### config.mk
export PLATFORM = ihp-sg13g2
export DESIGN_NAME = i2c_reg_seq_config
export DESIGN_NICKNAME = d
export VERILOG_FILES = /design/src/rtl/i2c_reg_seq_config.sv
export SDC_FILE = /design/constraint.sdc
export NUM_CORES = 1
export LEC_CHECK = 0
export BUFFER_PORTS_ARGS = -buffer_cell sg13g2_buf_2
export CORE_MARGIN = 30
export CORE_UTILIZATION = 45
export CTS_BUF_LIST = sg13g2_buf_16
export DETAILED_ROUTE_END_ITERATION = 8
export PLACE_DENSITY = 0.64
export SLEW_MARGIN = 30
export SYNTH_ARGS = -nofsm -noshare
export SYNTH_HDL_FRONTEND = slang
export SYNTH_SLANG_ARGS = --single-unit
export TNS_END_PERCENT = 50
### constraint.sdc
create_clock -name iCLK -period 2.71 [get_ports iCLK]
set_clock_uncertainty 0.15 [all_clocks]
set_input_delay 0 -clock iCLK [delete_from_list [all_inputs] [get_ports iCLK]]
set_output_delay 0 -clock iCLK [all_outputs]
set_load 0.005 [all_outputs]
### src/rtl/i2c_reg_seq_config.sv
// Walks a register table held in an external registered ROM and issues one
// {SLAVE_ADDR, entry} transfer per entry, with delay entries, NACK retry and abort.
module i2c_reg_seq_config #(
  parameter int         CLK_FREQ   = 50000000,
  parameter int         I2C_FREQ   = 200000,
  parameter int         NUM_BYTE   = 3,
  parameter logic [7:0] SLAVE_ADDR = 8'h78,
  parameter int         TBL_SIZE   = 131,
  parameter int         ADDR_W     = 8,
  parameter int         MAX_RETRY  = 3,
  parameter int         AUTO_START = 1
) (
  input  logic                      iCLK,
  input  logic                      iRST,
  input  logic                      iSTART,
  output logic [ADDR_W-1:0]         oTBL_ADDR,
  input  logic [NUM_BYTE*8-1:0]     iTBL_DATA,
  output logic [(NUM_BYTE+1)*8-1:0] oXFER_DATA,
  output logic                      oXFER_GO,
  input  logic                      iXFER_END,
  input  logic                      iXFER_ACK,
  output logic                      oTICK,
  output logic                      oBUSY,
  output logic                      oREADY,
  output logic                      oERROR,
  output logic [ADDR_W-1:0]         oERR_INDEX
);

  localparam int DIV  = CLK_FREQ / (2 * I2C_FREQ);
  localparam int TW   = (DIV > 1) ? $clog2(DIV) : 1;
  localparam int UNIT = CLK_FREQ / 1000;
  localparam int DLW  = $clog2(255 * UNIT + 1);
  localparam int RW   = (MAX_RETRY > 0) ? $clog2(MAX_RETRY + 1) : 1;
  localparam logic [ADDR_W-1:0] LAST_IDX = ADDR_W'(TBL_SIZE - 1);

  typedef enum logic [3:0] {
    S_IDLE, S_FETCH, S_DECODE, S_SEND, S_WAIT_END,
    S_WAIT_REL, S_DELAY, S_NEXT, S_DONE, S_FAIL
  } state_t;

  state_t                  r_state;
  logic [ADDR_W-1:0]       r_index;
  logic [RW-1:0]           r_retry;
  logic [DLW-1:0]          r_dly;
  logic [NUM_BYTE*8-1:0]   r_entry;
  logic                    r_resend;
  logic                    r_auto_done;
  logic [TW-1:0]           r_tick_cnt;

  logic                    w_all_ones;
  logic                    w_upper_ones;
  logic [7:0]              w_last_byte;
  logic [DLW-1:0]          w_dly_load;
  logic                    w_start;

  assign oTBL_ADDR    = r_index;
  assign w_all_ones   = &iTBL_DATA;
  assign w_upper_ones = &iTBL_DATA[NUM_BYTE*8-1:8];
  assign w_last_byte  = iTBL_DATA[7:0];
  // The DELAY state lasts max(1, D*UNIT) cycles: it exits when the count reads zero.
  assign w_dly_load   = (w_last_byte == 8'h00) ? '0
                      : DLW'(w_last_byte) * DLW'(UNIT) - DLW'(1);
  assign w_start      = iSTART || ((AUTO_START != 0) && !r_auto_done);

  // NOTE: all state uses non-blocking assignments so every register samples
  // pre-edge values; the async reset branch lists every register it owns.
  always_ff @(posedge iCLK or posedge iRST) begin
    if (iRST) begin
      r_tick_cnt <= '0;
      oTICK      <= 1'b0;
    end else if (r_tick_cnt == TW'(DIV - 1)) begin
      r_tick_cnt <= '0;
      oTICK      <= 1'b1;
    end else begin
      r_tick_cnt <= r_tick_cnt + TW'(1);
      oTICK      <= 1'b0;
    end
  end

  always_ff @(posedge iCLK or posedge iRST) begin
    if (iRST) begin
      r_state     <= S_IDLE;
      r_index     <= '0;
      r_retry     <= '0;
      r_dly       <= '0;
      r_entry     <= '0;
      r_resend    <= 1'b0;
      r_auto_done <= 1'b0;
      oXFER_DATA  <= '0;
      oXFER_GO    <= 1'b0;
      oBUSY       <= 1'b0;
      oREADY      <= 1'b0;
      oERROR      <= 1'b0;
      oERR_INDEX  <= '0;
    end else begin
      r_auto_done <= 1'b1;
      case (r_state)
        S_IDLE, S_DONE, S_FAIL: begin
          if (w_start) begin
            r_index <= '0;
            r_retry <= '0;
            oREADY  <= 1'b0;
            oERROR  <= 1'b0;
            oBUSY   <= 1'b1;
            r_state <= S_FETCH;
          end
        end
        S_FETCH: r_state <= S_DECODE;
        S_DECODE: begin
          if (w_all_ones) begin
            oREADY  <= 1'b1;
            oBUSY   <= 1'b0;
            r_state <= S_DONE;
          end else if (w_upper_ones) begin
            r_dly   <= w_dly_load;
            r_state <= S_DELAY;
          end else begin
            r_entry <= iTBL_DATA;
            r_state <= S_SEND;
          end
        end
        S_SEND: begin
          oXFER_DATA <= {SLAVE_ADDR, r_entry};
          oXFER_GO   <= 1'b1;
          r_state    <= S_WAIT_END;
        end
        S_WAIT_END: begin
          if (iXFER_END) begin
            oXFER_GO <= 1'b0;
            if (!iXFER_ACK) begin
              r_resend <= 1'b0;
              r_state  <= S_WAIT_REL;
            end else if (r_retry < RW'(MAX_RETRY)) begin
              r_retry  <= r_retry + RW'(1);
              r_resend <= 1'b1;
              r_state  <= S_WAIT_REL;
            end else begin
              oERROR     <= 1'b1;
              oERR_INDEX <= r_index;
              oBUSY      <= 1'b0;
              r_state    <= S_FAIL;
            end
          end
        end
        // Hold off the next GO until the engine has released END.
        S_WAIT_REL: begin
          if (!iXFER_END) r_state <= r_resend ? S_SEND : S_NEXT;
        end
        S_DELAY: begin
          if (r_dly == '0) r_state <= S_NEXT;
          else             r_dly   <= r_dly - DLW'(1);
        end
        S_NEXT: begin
          r_retry <= '0;
          if (r_index == LAST_IDX) begin
            oREADY  <= 1'b1;
            oBUSY   <= 1'b0;
            r_state <= S_DONE;
          end else begin
            r_index <= r_index + ADDR_W'(1);
            r_state <= S_FETCH;
          end
        end
        default: r_state <= S_IDLE;
      endcase
    end
  end

endmodule

==> flow_metrics.env, run 1 <==
export IMPL_r2r_cells=12
export IMPL_synth_area_leader_cell="dfrbpq_1"
export IMPL_initialDrtViolationCount=364
export IMPL_htreeDepth=4
export IMPL_routedWlPerCell_um=27.6
export IMPL_multi_input_area_sq_um=7250
export IMPL_cp_top_family="simple AND/OR/NAND/NOR gates"
export IMPL_grt_max_degree=17
export IMPL_cp_num_cells=12
export IMPL_end_kind="flip-flop"
export IMPL_coreArea_sq_um=30400
export IMPL_drive_gt1_frac=0.109
export IMPL_slowest_stage="or4_1"
export IMPL_numCtsBuffers=17
export IMPL_setup_viol=0
export IMPL_final_antenna_net_count=0
export IMPL_synth_xor_area_frac=0.0653
export IMPL_cts_clk_slew_worst_paths_ps=30
export IMPL_die_x_um=235
export IMPL_antennaDiodeCount=0
export IMPL_synth_area_sq_um=13800
export IMPL_antenna_found_initial=0
export IMPL_synth_top_area_frac=0.387
export IMPL_cts_resized=0
export IMPL_vias=6856
export IMPL_gr_total_overflow=0
export IMPL_nFillCells=1761
export IMPL_ios=82
export IMPL_rsz0062_at_grt="false"
export IMPL_min_path_cells=3
export IMPL_peakVddDrop_v=0.00976
export IMPL_grt_pass1_wl_um=44400
export IMPL_track_usage=0.0681
export IMPL_drv_cap=0
export IMPL_min_period_over_period=0.850
export IMPL_regArea_sq_um=5340
export IMPL_synthSimpleGateAreaFrac=0.209
export IMPL_drv_fanout=1
export IMPL_worstSetupPathType="flip-flop to flip-flop"
export IMPL_syn_avg_cell_area_sq_um=15.3
export IMPL_yosysMostFrequentCell="dfrbpq_1"
export IMPL_cp_arrival_ps=2230
export IMPL_final_area_sq_um=15300
export IMPL_maxSlewViolCount=0
export IMPL_max_slew_margin=0.807
export IMPL_synth_seq_cells=109
export IMPL_cp_data_required_time_ps=2640
export IMPL_dr_pass1_iters=5
export IMPL_post_cts_setup_buffer_count=0
export IMPL_hpwlAfterDp_um=22800
export IMPL_row_count=46
export IMPL_cts_tree="built"
export IMPL_wirelength_um=28500
export IMPL_drc=0
export IMPL_synth_area_leaders="dfrbpq_1 39%, mux2_1 9.1%, o21ai_1 5.9%"
export IMPL_cts_num_sinks=109
export IMPL_synth_flop_cell="dfrbpq_1"
export IMPL_yosysUniqueCellTypes=41
export IMPL_die_area_sq_um=55200
export IMPL_synth_comb_area_leader="simple AND/OR/NAND/NOR gates"
export IMPL_worstPathCellList="or4_1, nor4_2, nand3_1, nor3_2, nand2b_2, nor3_2, a21o_2, nand2_2, buf_1, o21ai_1, a22oi_1, o21ai_1"
export IMPL_cts_buffer_depth=2
export IMPL_clockRootBuffer="buf_16"
export IMPL_yosysWarnings=1
export IMPL_crit_buf_inv=1
export IMPL_yosysSeqAreaShare=0.387
export IMPL_die_h_um=235
export IMPL_crit_fanout=8
export IMPL_place_ws_ps=289
export IMPL_status="finished with violations"
export IMPL_fin_ws_ps=408
export IMPL_hp_class="input port to flip-flop"
export IMPL_area_growth_pct=11.4
export IMPL_period_minus_slack_ps=2300
export IMPL_gp_congestion=0.520
export IMPL_cp_start_kind="flip-flop"
export IMPL_clk_latency_ps=220
export IMPL_layout_nets=1063
export IMPL_start_util=0.454
export IMPL_io_buffers=77
export IMPL_synthMuxAreaShare=0.0908
export IMPL_tightestPinTransition_ps=485
export IMPL_syn_inst=902
export IMPL_violations="fanout limit"
export IMPL_n_tap_cell=0
export IMPL_power_density_nw_per_um2=397
export IMPL_finalHoldViolations=0
export IMPL_ys_top_cells_by_count="109 x dfrbpq_1, 89 x o21ai_1, 73 x nor2_1"
export IMPL_via_per_inst=6.62
export IMPL_max_freq_mhz=434
export IMPL_leakage_uw=1.03
export IMPL_cp_slowest_stage_delay_ps=290
export IMPL_first_global_vias=6855
export IMPL_placed_area_sq_um=14200
export IMPL_synth_compound_area_frac=0.161
export IMPL_tns_ps=0
[tightest hold or removal path, cell delays in order]
cell and delay, ps:
buf_2 100, buf_1 160, mux2_1 140
[power by group]
| group | total [uW] | internal (uW) | switching [uW] |
|---|---|---|---|
| registers | 3150 | 2940 | 217 |
| logic | 1590 | 802 | 791 |
| clock network | 1350 | 908 | 437 |
| total | 6090 | 4650 | 1450 |
[metrics by stage]
stage / hold WS [ps] / power, uW / cells / utilization
2_1_floorplan: -81.1 / 4360 / 905 / -
3_3_place_gp: 2.34 / 4730 / 995 / 0.469
3_5_place_dp: 9.76 / 4750 / 995 / 0.469
4_1_cts: 48.3 / 6130 / 1035 / 0.505
5_1_grt: 24.4 / 6400 / 1035 / 0.505
6_report: 61.8 / 6090 / 1035 / 0.505
[sequential cells by signal (all words and copies together) (netlist names)]
signal / flops
r_state: 4
oTICK: 1
oREADY: 1
r_retry: 2
r_dly: 24
oXFER_GO: 1
oBUSY: 1
oXFER_DATA: 25
r_tick_cnt: 7
oERROR: 1
r_resend: 1
oTBL_ADDR: 8
oERR_INDEX: 8
r_entry: 24
r_auto_done: 1
[logic make-up after synthesis]
| family | count (synthesis) |
|---|---|
| other | 2 |
| flip-flops | 109 |
| AO/OA/AOI/OAI | 220 |
| buffers and inverters | 120 |
| XOR/XNOR | 62 |
| AND/OR/NAND/NOR | 320 |
| multiplexers | 69 |
[final timing paths]
kind / slack (ps) / start / endpoint
max: 410 / r_dly[0] / r_dly[8]
min: 60 / iTBL_DATA[2] / r_entry[2]
max reg2reg: 410 / r_dly[0] / r_dly[8]
min reg2reg: 130 / oERR_INDEX[7] / oERR_INDEX[7]
max in group asynchronous: 1350 / iRST / r_dly[15]
min in group asynchronous: 340 / iRST / oERR_INDEX[0]
[cell usage in the layout, fill, tap and decap left out, drive strengths merged, types with 6 or more instances in the layout]
cell	instances
a21o	19
a21oi	60
a221oi	16
a22oi	36
and2	19
buf	191
dfrbpq	109
dlygate4sd3	20
inv	39
mux2	69
nand2	55
nand2b	28
nand3	31
nand3b	7
nand4	12
nor2	75
nor2b	27
nor3	25
nor4	14
o21ai	89
or2	13
or4	6
xnor2	38
xor2	24
[cell type report]
type,instances,area share
clock buffer,17,0.0502
timing repair buffer,194,0.113
sequential,109,0.348
clock inverter,3,0.00106
multi-input combinational,671,0.472
tie,5,0.00236
inverter,36,0.0132
[layer usage]
metal | wire length, um | global-route usage | vias to the layer above
Metal1 | - | - | 3471
Metal2 | 14000 | 0.166 | 3158
Metal3 | 13100 | 0.110 | 222
Metal4 | 1460 | 0.00190 | 5
Metal5 | 23 | 0 | -
[repair_timing]
action / in CTS / in global routing
setup endpoints to repair: 0 / 0
hold endpoints to repair: 24 / 0
hold buffers: 20 / 0
Power figures use the tool's default switching activity.
==> inputs of run 2 (changes only) <==
--- a/config.mk
+++ b/config.mk
@@ -5,12 +5,13 @@
 export SDC_FILE = /design/constraint.sdc
 export NUM_CORES = 1
 export LEC_CHECK = 0
+export ABC_AREA = 1
 export BUFFER_PORTS_ARGS = -buffer_cell sg13g2_buf_2
 export CORE_MARGIN = 30
 export CORE_UTILIZATION = 45
 export CTS_BUF_LIST = sg13g2_buf_16
 export DETAILED_ROUTE_END_ITERATION = 8
-export PLACE_DENSITY = 0.64
+export PLACE_DENSITY = 0.65
 export SLEW_MARGIN = 30
 export SYNTH_ARGS = -nofsm -noshare
 export SYNTH_HDL_FRONTEND = slang
==> constraint.sdc (replaced) <==
create_clock -name iCLK -period 2.2 [get_ports iCLK]
set_clock_uncertainty 0.15 [all_clocks]
set_input_delay 0 -clock iCLK [delete_from_list [all_inputs] [get_ports iCLK]]
set_output_delay 0 -clock iCLK [all_outputs]
set_load 0.005 [all_outputs]
==> run 2 against run 1 <==
Against the previous run:
- the flow still finishes with violations (fanout limit)
- core utilization grew 4.6 points
- sequential share of layout area grew 1.3 points
- wire length is 17% lower
- cell area decreased by 3.7%
- fmax is 5.7% higher
- non-clock buffer count increased by 11
- clock-buffer cell count is the same
- combinational power rose by 46%
- clock power rose by 23%
- synthesized area down 11%
- final cell count increased by 5.5%
- largest cell class unchanged
- highest routed layer is now Metal4
==> flow_metrics.env, run 2 <==
export IMPL_status="finished with violations"
export IMPL_violations="fanout limit"
export IMPL_dr_wl_metal4_um=456
export IMPL_cp_data_required_time_ps=2150
export IMPL_reg2reg_slack_ps=20
export IMPL_cts_clk_slew_worst_paths_ps=30
export IMPL_htreeDepth=4
export IMPL_drc=0
export IMPL_syn_avg_cell_area_sq_um=13.7
export IMPL_place_inst=1037
export IMPL_yosysWarnings=1
export IMPL_die_h_um=225
export IMPL_track_usage=0.0616
export IMPL_gp_congestion=0.525
export IMPL_synth_top_area_frac=0.433
export IMPL_initialDrtViolationCount=207
export IMPL_peakVddDrop_v=0.0392
export IMPL_crit_top_cell="nand2_2"
export IMPL_vias=6106
export IMPL_first_global_vias=6217
export IMPL_max_slew_margin=0.886
export IMPL_min_path_cells=4
export IMPL_numCtsBuffers=17
export IMPL_gr_total_overflow=0
export IMPL_power_density_nw_per_um2=543
export IMPL_ios=82
export IMPL_min_period_over_period=0.991
export IMPL_yosysUniqueCellTypes=32
export IMPL_ys_top_cells_by_count="199 x nand2_1, 112 x inv_1, 109 x dfrbpq_1"
export IMPL_die_x_um=225
export IMPL_io_buffers=77
export IMPL_synth_flop_cell="dfrbpq_1"
export IMPL_drv_fanout=1
export IMPL_hp_class="input port to flip-flop"
export IMPL_holdPathEnd="r_entry[4]"
export IMPL_final_antenna_net_count=0
export IMPL_yosysSeqAreaShare=0.433
export IMPL_slowest_stage="dfrbpq_2"
export IMPL_drive_gt1_frac=0.135
export IMPL_synth_area_leaders="dfrbpq_1 43%, nand2_1 12%, mux2_1 5.7%"
export IMPL_placed_area_sq_um=13400
export IMPL_cp_start_kind="flip-flop"
export IMPL_die_area_sq_um=50800
export IMPL_cts_tree="built"
export IMPL_row_count=43
export IMPL_antennaDiodeCount=0
export IMPL_largest_reg_flops=25
export IMPL_grt_max_degree=17
export IMPL_dr_pass1_iters=4
export IMPL_r2r_cells=20
export IMPL_area_growth_pct=19.9
export IMPL_period_minus_slack_ps=2180
export IMPL_worstPathCellList="nor2_2, nand2_2, nor2_2, nand2_2, nor3_2, and2_2, nand2_2, nor2_2, nand2_2, nor2_2, nand2_2, nor3_2, nand3_1, nor3_2, nand3b_1, buf_1, a21oi_2, buf_8, nand2_1, nand2_1"
export IMPL_fin_util=0.551
export IMPL_via_per_inst=5.59
export IMPL_setup_viol=0
export IMPL_end_kind="flip-flop"
export IMPL_leakage_uw=0.845
export IMPL_finalHoldViolations=0
export IMPL_finalNonFillerCells=1092
export IMPL_grt_pass1_wl_um=37400
export IMPL_synth_seq_cells=109
export IMPL_worstSetupPathType="flip-flop to flip-flop"
export IMPL_synth_area_leader_cell="dfrbpq_1"
export IMPL_rsz0062_at_grt="true"
export IMPL_start_util=0.459
export IMPL_antenna_found_initial=0
export IMPL_wl_metal3_um=10500
export IMPL_layout_commonest_cell="nand2_1"
export IMPL_wl_metal2_um=12800
export IMPL_syn_inst=900
export IMPL_clk_latency_ps=220
export IMPL_r2r_end="r_dly[9]"
export IMPL_cp_slowest_stage_delay_ps=180
export IMPL_cp_arrival_ps=2130
export IMPL_final_cell_mix="186 x nand2_1, 114 x inv_1, 108 x dfrbpq_1"
export IMPL_coreArea_sq_um=26800
export IMPL_reg_top3="oXFER_DATA: 25 flops, r_dly: 24 flops, r_entry: 24 flops"
export IMPL_yosysMostFrequentCell="nand2_1"
export IMPL_clockRootBuffer="buf_16"
export IMPL_crit_reg2reg_launch="r_dly[0]"
export IMPL_hold_start="iTBL_DATA[4]"
export IMPL_cts_num_sinks=109
export IMPL_wirelength_um=23700
export IMPL_routedWlPerCell_um=21.7
export IMPL_top_register="oXFER_DATA"
export IMPL_maxSlewViolCount=0
export IMPL_tightestPinTransition_ps=287
export IMPL_cts_buffer_depth=2
export IMPL_final_area_sq_um=14800
export IMPL_drv_cap=0
export IMPL_crit_fanout=8
export IMPL_layout_nets=1120
export IMPL_n_tap_cell=0
export IMPL_max_freq_mhz=459
export IMPL_synth_area_sq_um=12300
export IMPL_hpwlAfterDp_um=18800
run 2: final cells by class:
cell class	count	area [sq um]
clock buffers	17	771
tie cells	5	36.3
flip-flops and latches	109	5340
repair buffers	205	1960
multi-input cells	641	6040
inverters	112	611
clock inverters	3	16.3
fillers	1508	12100
run 2: worst max-delay path: cells and delay by family, from the launching register on:
| family | cells | cell delay (ps) |
|---|---|---|
| and+or+nand+nor | 17 | 1350 |
| AOI/OAI and AO/OA | 1 | 140 |
| DFF | 1 | 180 |
| buffers and inverters | 2 | 230 |
run 2: per-layer routing:
metal / global-route usage / up-vias / share of wire
Metal2: 0.149 / 2683 / 0.54
Metal1: - / 3353 / -
Metal3: 0.103 / 70 / 0.44
Metal4: 0 / 0 / 0.019
Metal5: 0 / - / 0
run 2: power by group:
group	internal, uW	total (uW)	switching, uW
Sequential	3770	4050	279
Clock	1120	1660	543
Combinational	1100	2320	1210
run 2: repair_timing:
| item | CTS | global route |
|---|---|---|
| gates resized for setup | 0 | 19 |
| endpoints found under the setup margin | 13 | 24 |
| hold endpoints to repair | 31 | 0 |
| pin swaps | 2 | 5 |
| hold buffers | 25 | 0 |
| setup buffers | 2 | 8 |
run 2: how the worst max path moves through the flow:
stage / start / to / cells after the start / slack, ps
CTS: r_dly[0] / r_dly[7] / 20 / 20
floorplan: r_dly[0] / r_dly[13] / 21 / -70
global placement: r_dly[0] / r_dly[1] / 21 / 30
detailed placement: r_dly[0] / r_dly[9] / 21 / -10
global route: r_dly[0] / r_dly[0] / 20 / -170
finish: r_dly[0] / r_dly[9] / 20 / 20
run 2: cells by family after synthesis:
family,after synthesis,share of synthesized area
AO/OA/AOI/OAI,126,0.0941
XOR/XNOR,39,0.0459
buffers and inverters,148,0.0802
flip-flops,109,0.433
multiplexers,39,0.0574
other,2,0.00118
AND/OR/NAND/NOR,437,0.288
run 2: metrics by stage:
step | hold slack (ps) | setup TNS (ps) | setup slack [ps] | power, uW
after detailed placement | 22.2 | -43.3 | -11.1 | 6280
after global placement | 20.0 | 0 | 25.1 | 6250
final | 53.1 | 0 | 20.8 | 8030
after CTS | 26.8 | 0 | 16.3 | 8000
after global routing | 65.5 | -2830 | -170 | 8490
after floorplan | -76.3 | -1180 | -66.9 | 5580
==> inputs of run 3 (changes only) <==
--- a/config.mk
+++ b/config.mk
@@ -12,6 +12,7 @@
 export CTS_BUF_LIST = sg13g2_buf_16
 export DETAILED_ROUTE_END_ITERATION = 8
 export PLACE_DENSITY = 0.65
+export RECOVER_POWER = 50
 export SLEW_MARGIN = 30
 export SYNTH_ARGS = -nofsm -noshare
 export SYNTH_HDL_FRONTEND = slang
==> run 3 against run 2 <==
Against the previous run:
- the flow still finishes with violations (fanout limit)
- clock-buffer cell count unchanged
- highest routed layer unchanged
- final cell count unchanged
- sequential cell count stayed put
- fmax shrank 0.25%
- critical path depth did not move
- die area unchanged
- critical path type unchanged
- non-clock buffer count stayed put
- sequential share of layout area rose by 0.23 points
- total power fell by 0.77%
- register-to-register slack barely moved
==> flow_metrics.env, run 3 (same netlist as run 2, synthesis figures left out) <==
export IMPL_worstSetupPathType="flip-flop to flip-flop"
export IMPL_grtUsagemetal3=0.103
export IMPL_hp_class="input port to flip-flop"
export IMPL_cts_buffer_depth=2
export IMPL_gr_total_overflow=0
export IMPL_min_path_cells=4
export IMPL_maxSlewViolCount=0
export IMPL_row_count=43
export IMPL_area_growth_pct=19.2
export IMPL_rsz0062_at_grt="true"
export IMPL_period_minus_slack_ps=2180
export IMPL_fin_util=0.547
export IMPL_die_h_um=225
export IMPL_finalHoldViolations=0
export IMPL_coreArea_sq_um=26800
export IMPL_wirelength_um=23700
export IMPL_finalNonFillerCells=1092
export IMPL_crit_fanout=8
export IMPL_hpwlAfterDp_um=18800
export IMPL_place_inst=1037
export IMPL_drc=0
export IMPL_dr_wl_metal4_um=438
export IMPL_vias=6106
export IMPL_largest_reg_flops=25
export IMPL_tightestPinTransition_ps=287
export IMPL_start_util=0.459
export IMPL_use_metal4=0
export IMPL_gp_congestion=0.525
export IMPL_cp_start_kind="flip-flop"
export IMPL_cp_top_family="simple AND/OR/NAND/NOR gates"
export IMPL_cts_tree="built"
export IMPL_routedWlPerCell_um=21.7
export IMPL_max_freq_mhz=458
export IMPL_drv_cap=0
export IMPL_dr_pass1_iters=4
export IMPL_power_density_nw_per_um2=542
export IMPL_first_global_vias=6217
export IMPL_peakVddDrop_v=0.0392
export IMPL_final_cell_mix="186 x nand2_1, 139 x buf_1, 115 x inv_1"
export IMPL_cp_arrival_ps=2130
export IMPL_via_per_inst=5.59
export IMPL_grtUsagemetal2=0.149
export IMPL_end_kind="flip-flop"
export IMPL_layout_commonest_cell="nand2_1"
export IMPL_worstPathCellList="nor2_2, nand2_2, nor2_2, nand2_2, nor3_2, and2_2, nand2_2, nor2_2, nand2_2, nor2_2, nand2_2, nor3_2, nand3_1, nor3_2, nand3b_1, buf_1, a21oi_2, buf_8, nand2_1, nand2_1"
export IMPL_cts_num_sinks=109
export IMPL_numCtsBuffers=17
export IMPL_ios=82
export IMPL_max_slew_margin=0.885
export IMPL_final_antenna_net_count=0
export IMPL_r2r_cells=20
export IMPL_cp_data_required_time_ps=2150
export IMPL_initialDrtViolationCount=220
export IMPL_drv_fanout=1
export IMPL_slowest_stage="dfrbpq_2"
export IMPL_wl_metal3_um=10500
export IMPL_htreeDepth=4
export IMPL_min_period_over_period=0.993
export IMPL_clockRootBuffer="buf_16"
export IMPL_leakage_uw=0.844
export IMPL_antennaDiodeCount=0
export IMPL_clk_latency_ps=220
export IMPL_layout_nets=1120
export IMPL_top_register="oXFER_DATA"
export IMPL_io_buffers=77
export IMPL_die_area_sq_um=50800
export IMPL_reg_top3="oXFER_DATA: 25 flops, r_dly: 24 flops, r_entry: 24 flops"
export IMPL_grt_pass1_wl_um=37400
export IMPL_drive_gt1_frac=0.0879
export IMPL_cp_slowest_stage_delay_ps=180
export IMPL_cts_clk_slew_worst_paths_ps=30
export IMPL_n_tap_cell=0
export IMPL_antenna_found_initial=0
export IMPL_busiest_layer="Metal2"
export IMPL_grt_max_degree=17
export IMPL_wl_metal2_um=12800
export IMPL_die_x_um=225
export IMPL_setup_viol=0
export IMPL_status="finished with violations"
export IMPL_cp_num_cells=20
export IMPL_crit_buf_inv=2
export IMPL_crit_top_cell="nand2_2"
export IMPL_track_usage=0.0616
export IMPL_violations="fanout limit"
-- run 3: changes by cell type in the layout (fill, tap and decap cells not counted) --
cell	delta
inv_1	+1
inv_2	-1
buf_2	-50
buf_1	+50
-- run 3: final timing paths --
kind / from / to / slack, ps
worst max-delay path: r_dly[0] / r_dly[9] / 20
worst min-delay path: iTBL_DATA[4] / r_entry[4] / 50
worst min register to register: r_tick_cnt[0] / r_tick_cnt[0] / 120
max in group asynchronous: iRST / r_dly[0] / 840
worst max register to register: r_dly[0] / r_dly[9] / 20
min in group asynchronous: iRST / oXFER_DATA[22] / 350
-- run 3: power by group --
group | total, uW | switching [uW] | internal [uW]
sequential | 4040 | 274 | 3770
clock | 1660 | 543 | 1120
combinational | 2260 | 1220 | 1040
total | 7960 | 2040 | 5930
-- run 3: tightest hold or removal path, stage by stage --
cell,delay [ps]
buf_2,90
inv_1,70
buf_1,140
a21oi_1,80
-- run 3: final cells by class --
| type | instances | area (sq um) |
|---|---|---|
| Clock buffer | 17 | 771 |
| Clock inverter | 3 | 16.3 |
| Fill cell | 1531 | 12100 |
| Inverter | 112 | 610 |
| Multi-Input combinational cell | 641 | 6040 |
| Sequential cell | 109 | 5340 |
| Tie cell | 5 | 36.3 |
| Timing Repair Buffer | 205 | 1870 |
-- run 3: timing repair --
action	CTS	global route
pin swaps	2	5
setup buffers	2	8
hold buffers	25	0
resized for setup	0	19
endpoints found under the hold margin	31	0
endpoints found under the setup margin	13	24
-- run 3: through the flow --
stage | cell area (sq um) | TNS (ps) | worst slack [ps] | total power [uW] | hold slack, ps
finish | 14700 | 0 | 15.4 | 7960 | 51.2
global route | 14700 | -2830 | -170 | 8420 | 65.5
CTS | 14600 | 0 | 16.3 | 8000 | 26.8
floorplan | 12400 | -1180 | -66.9 | 5580 | -76.3
detailed placement | 13400 | -43.3 | -11.1 | 6280 | 22.2
global placement | 13400 | 0 | 25.1 | 6250 | 20.0
-- run 3: per-layer routing --
| metal | vias to the layer above | share of wire |
|---|---|---|
| Metal5 | - | 0 |
| Metal4 | 0 | 0.019 |
| Metal3 | 65 | 0.44 |
| Metal2 | 2690 | 0.54 |
| Metal1 | 3351 | - |
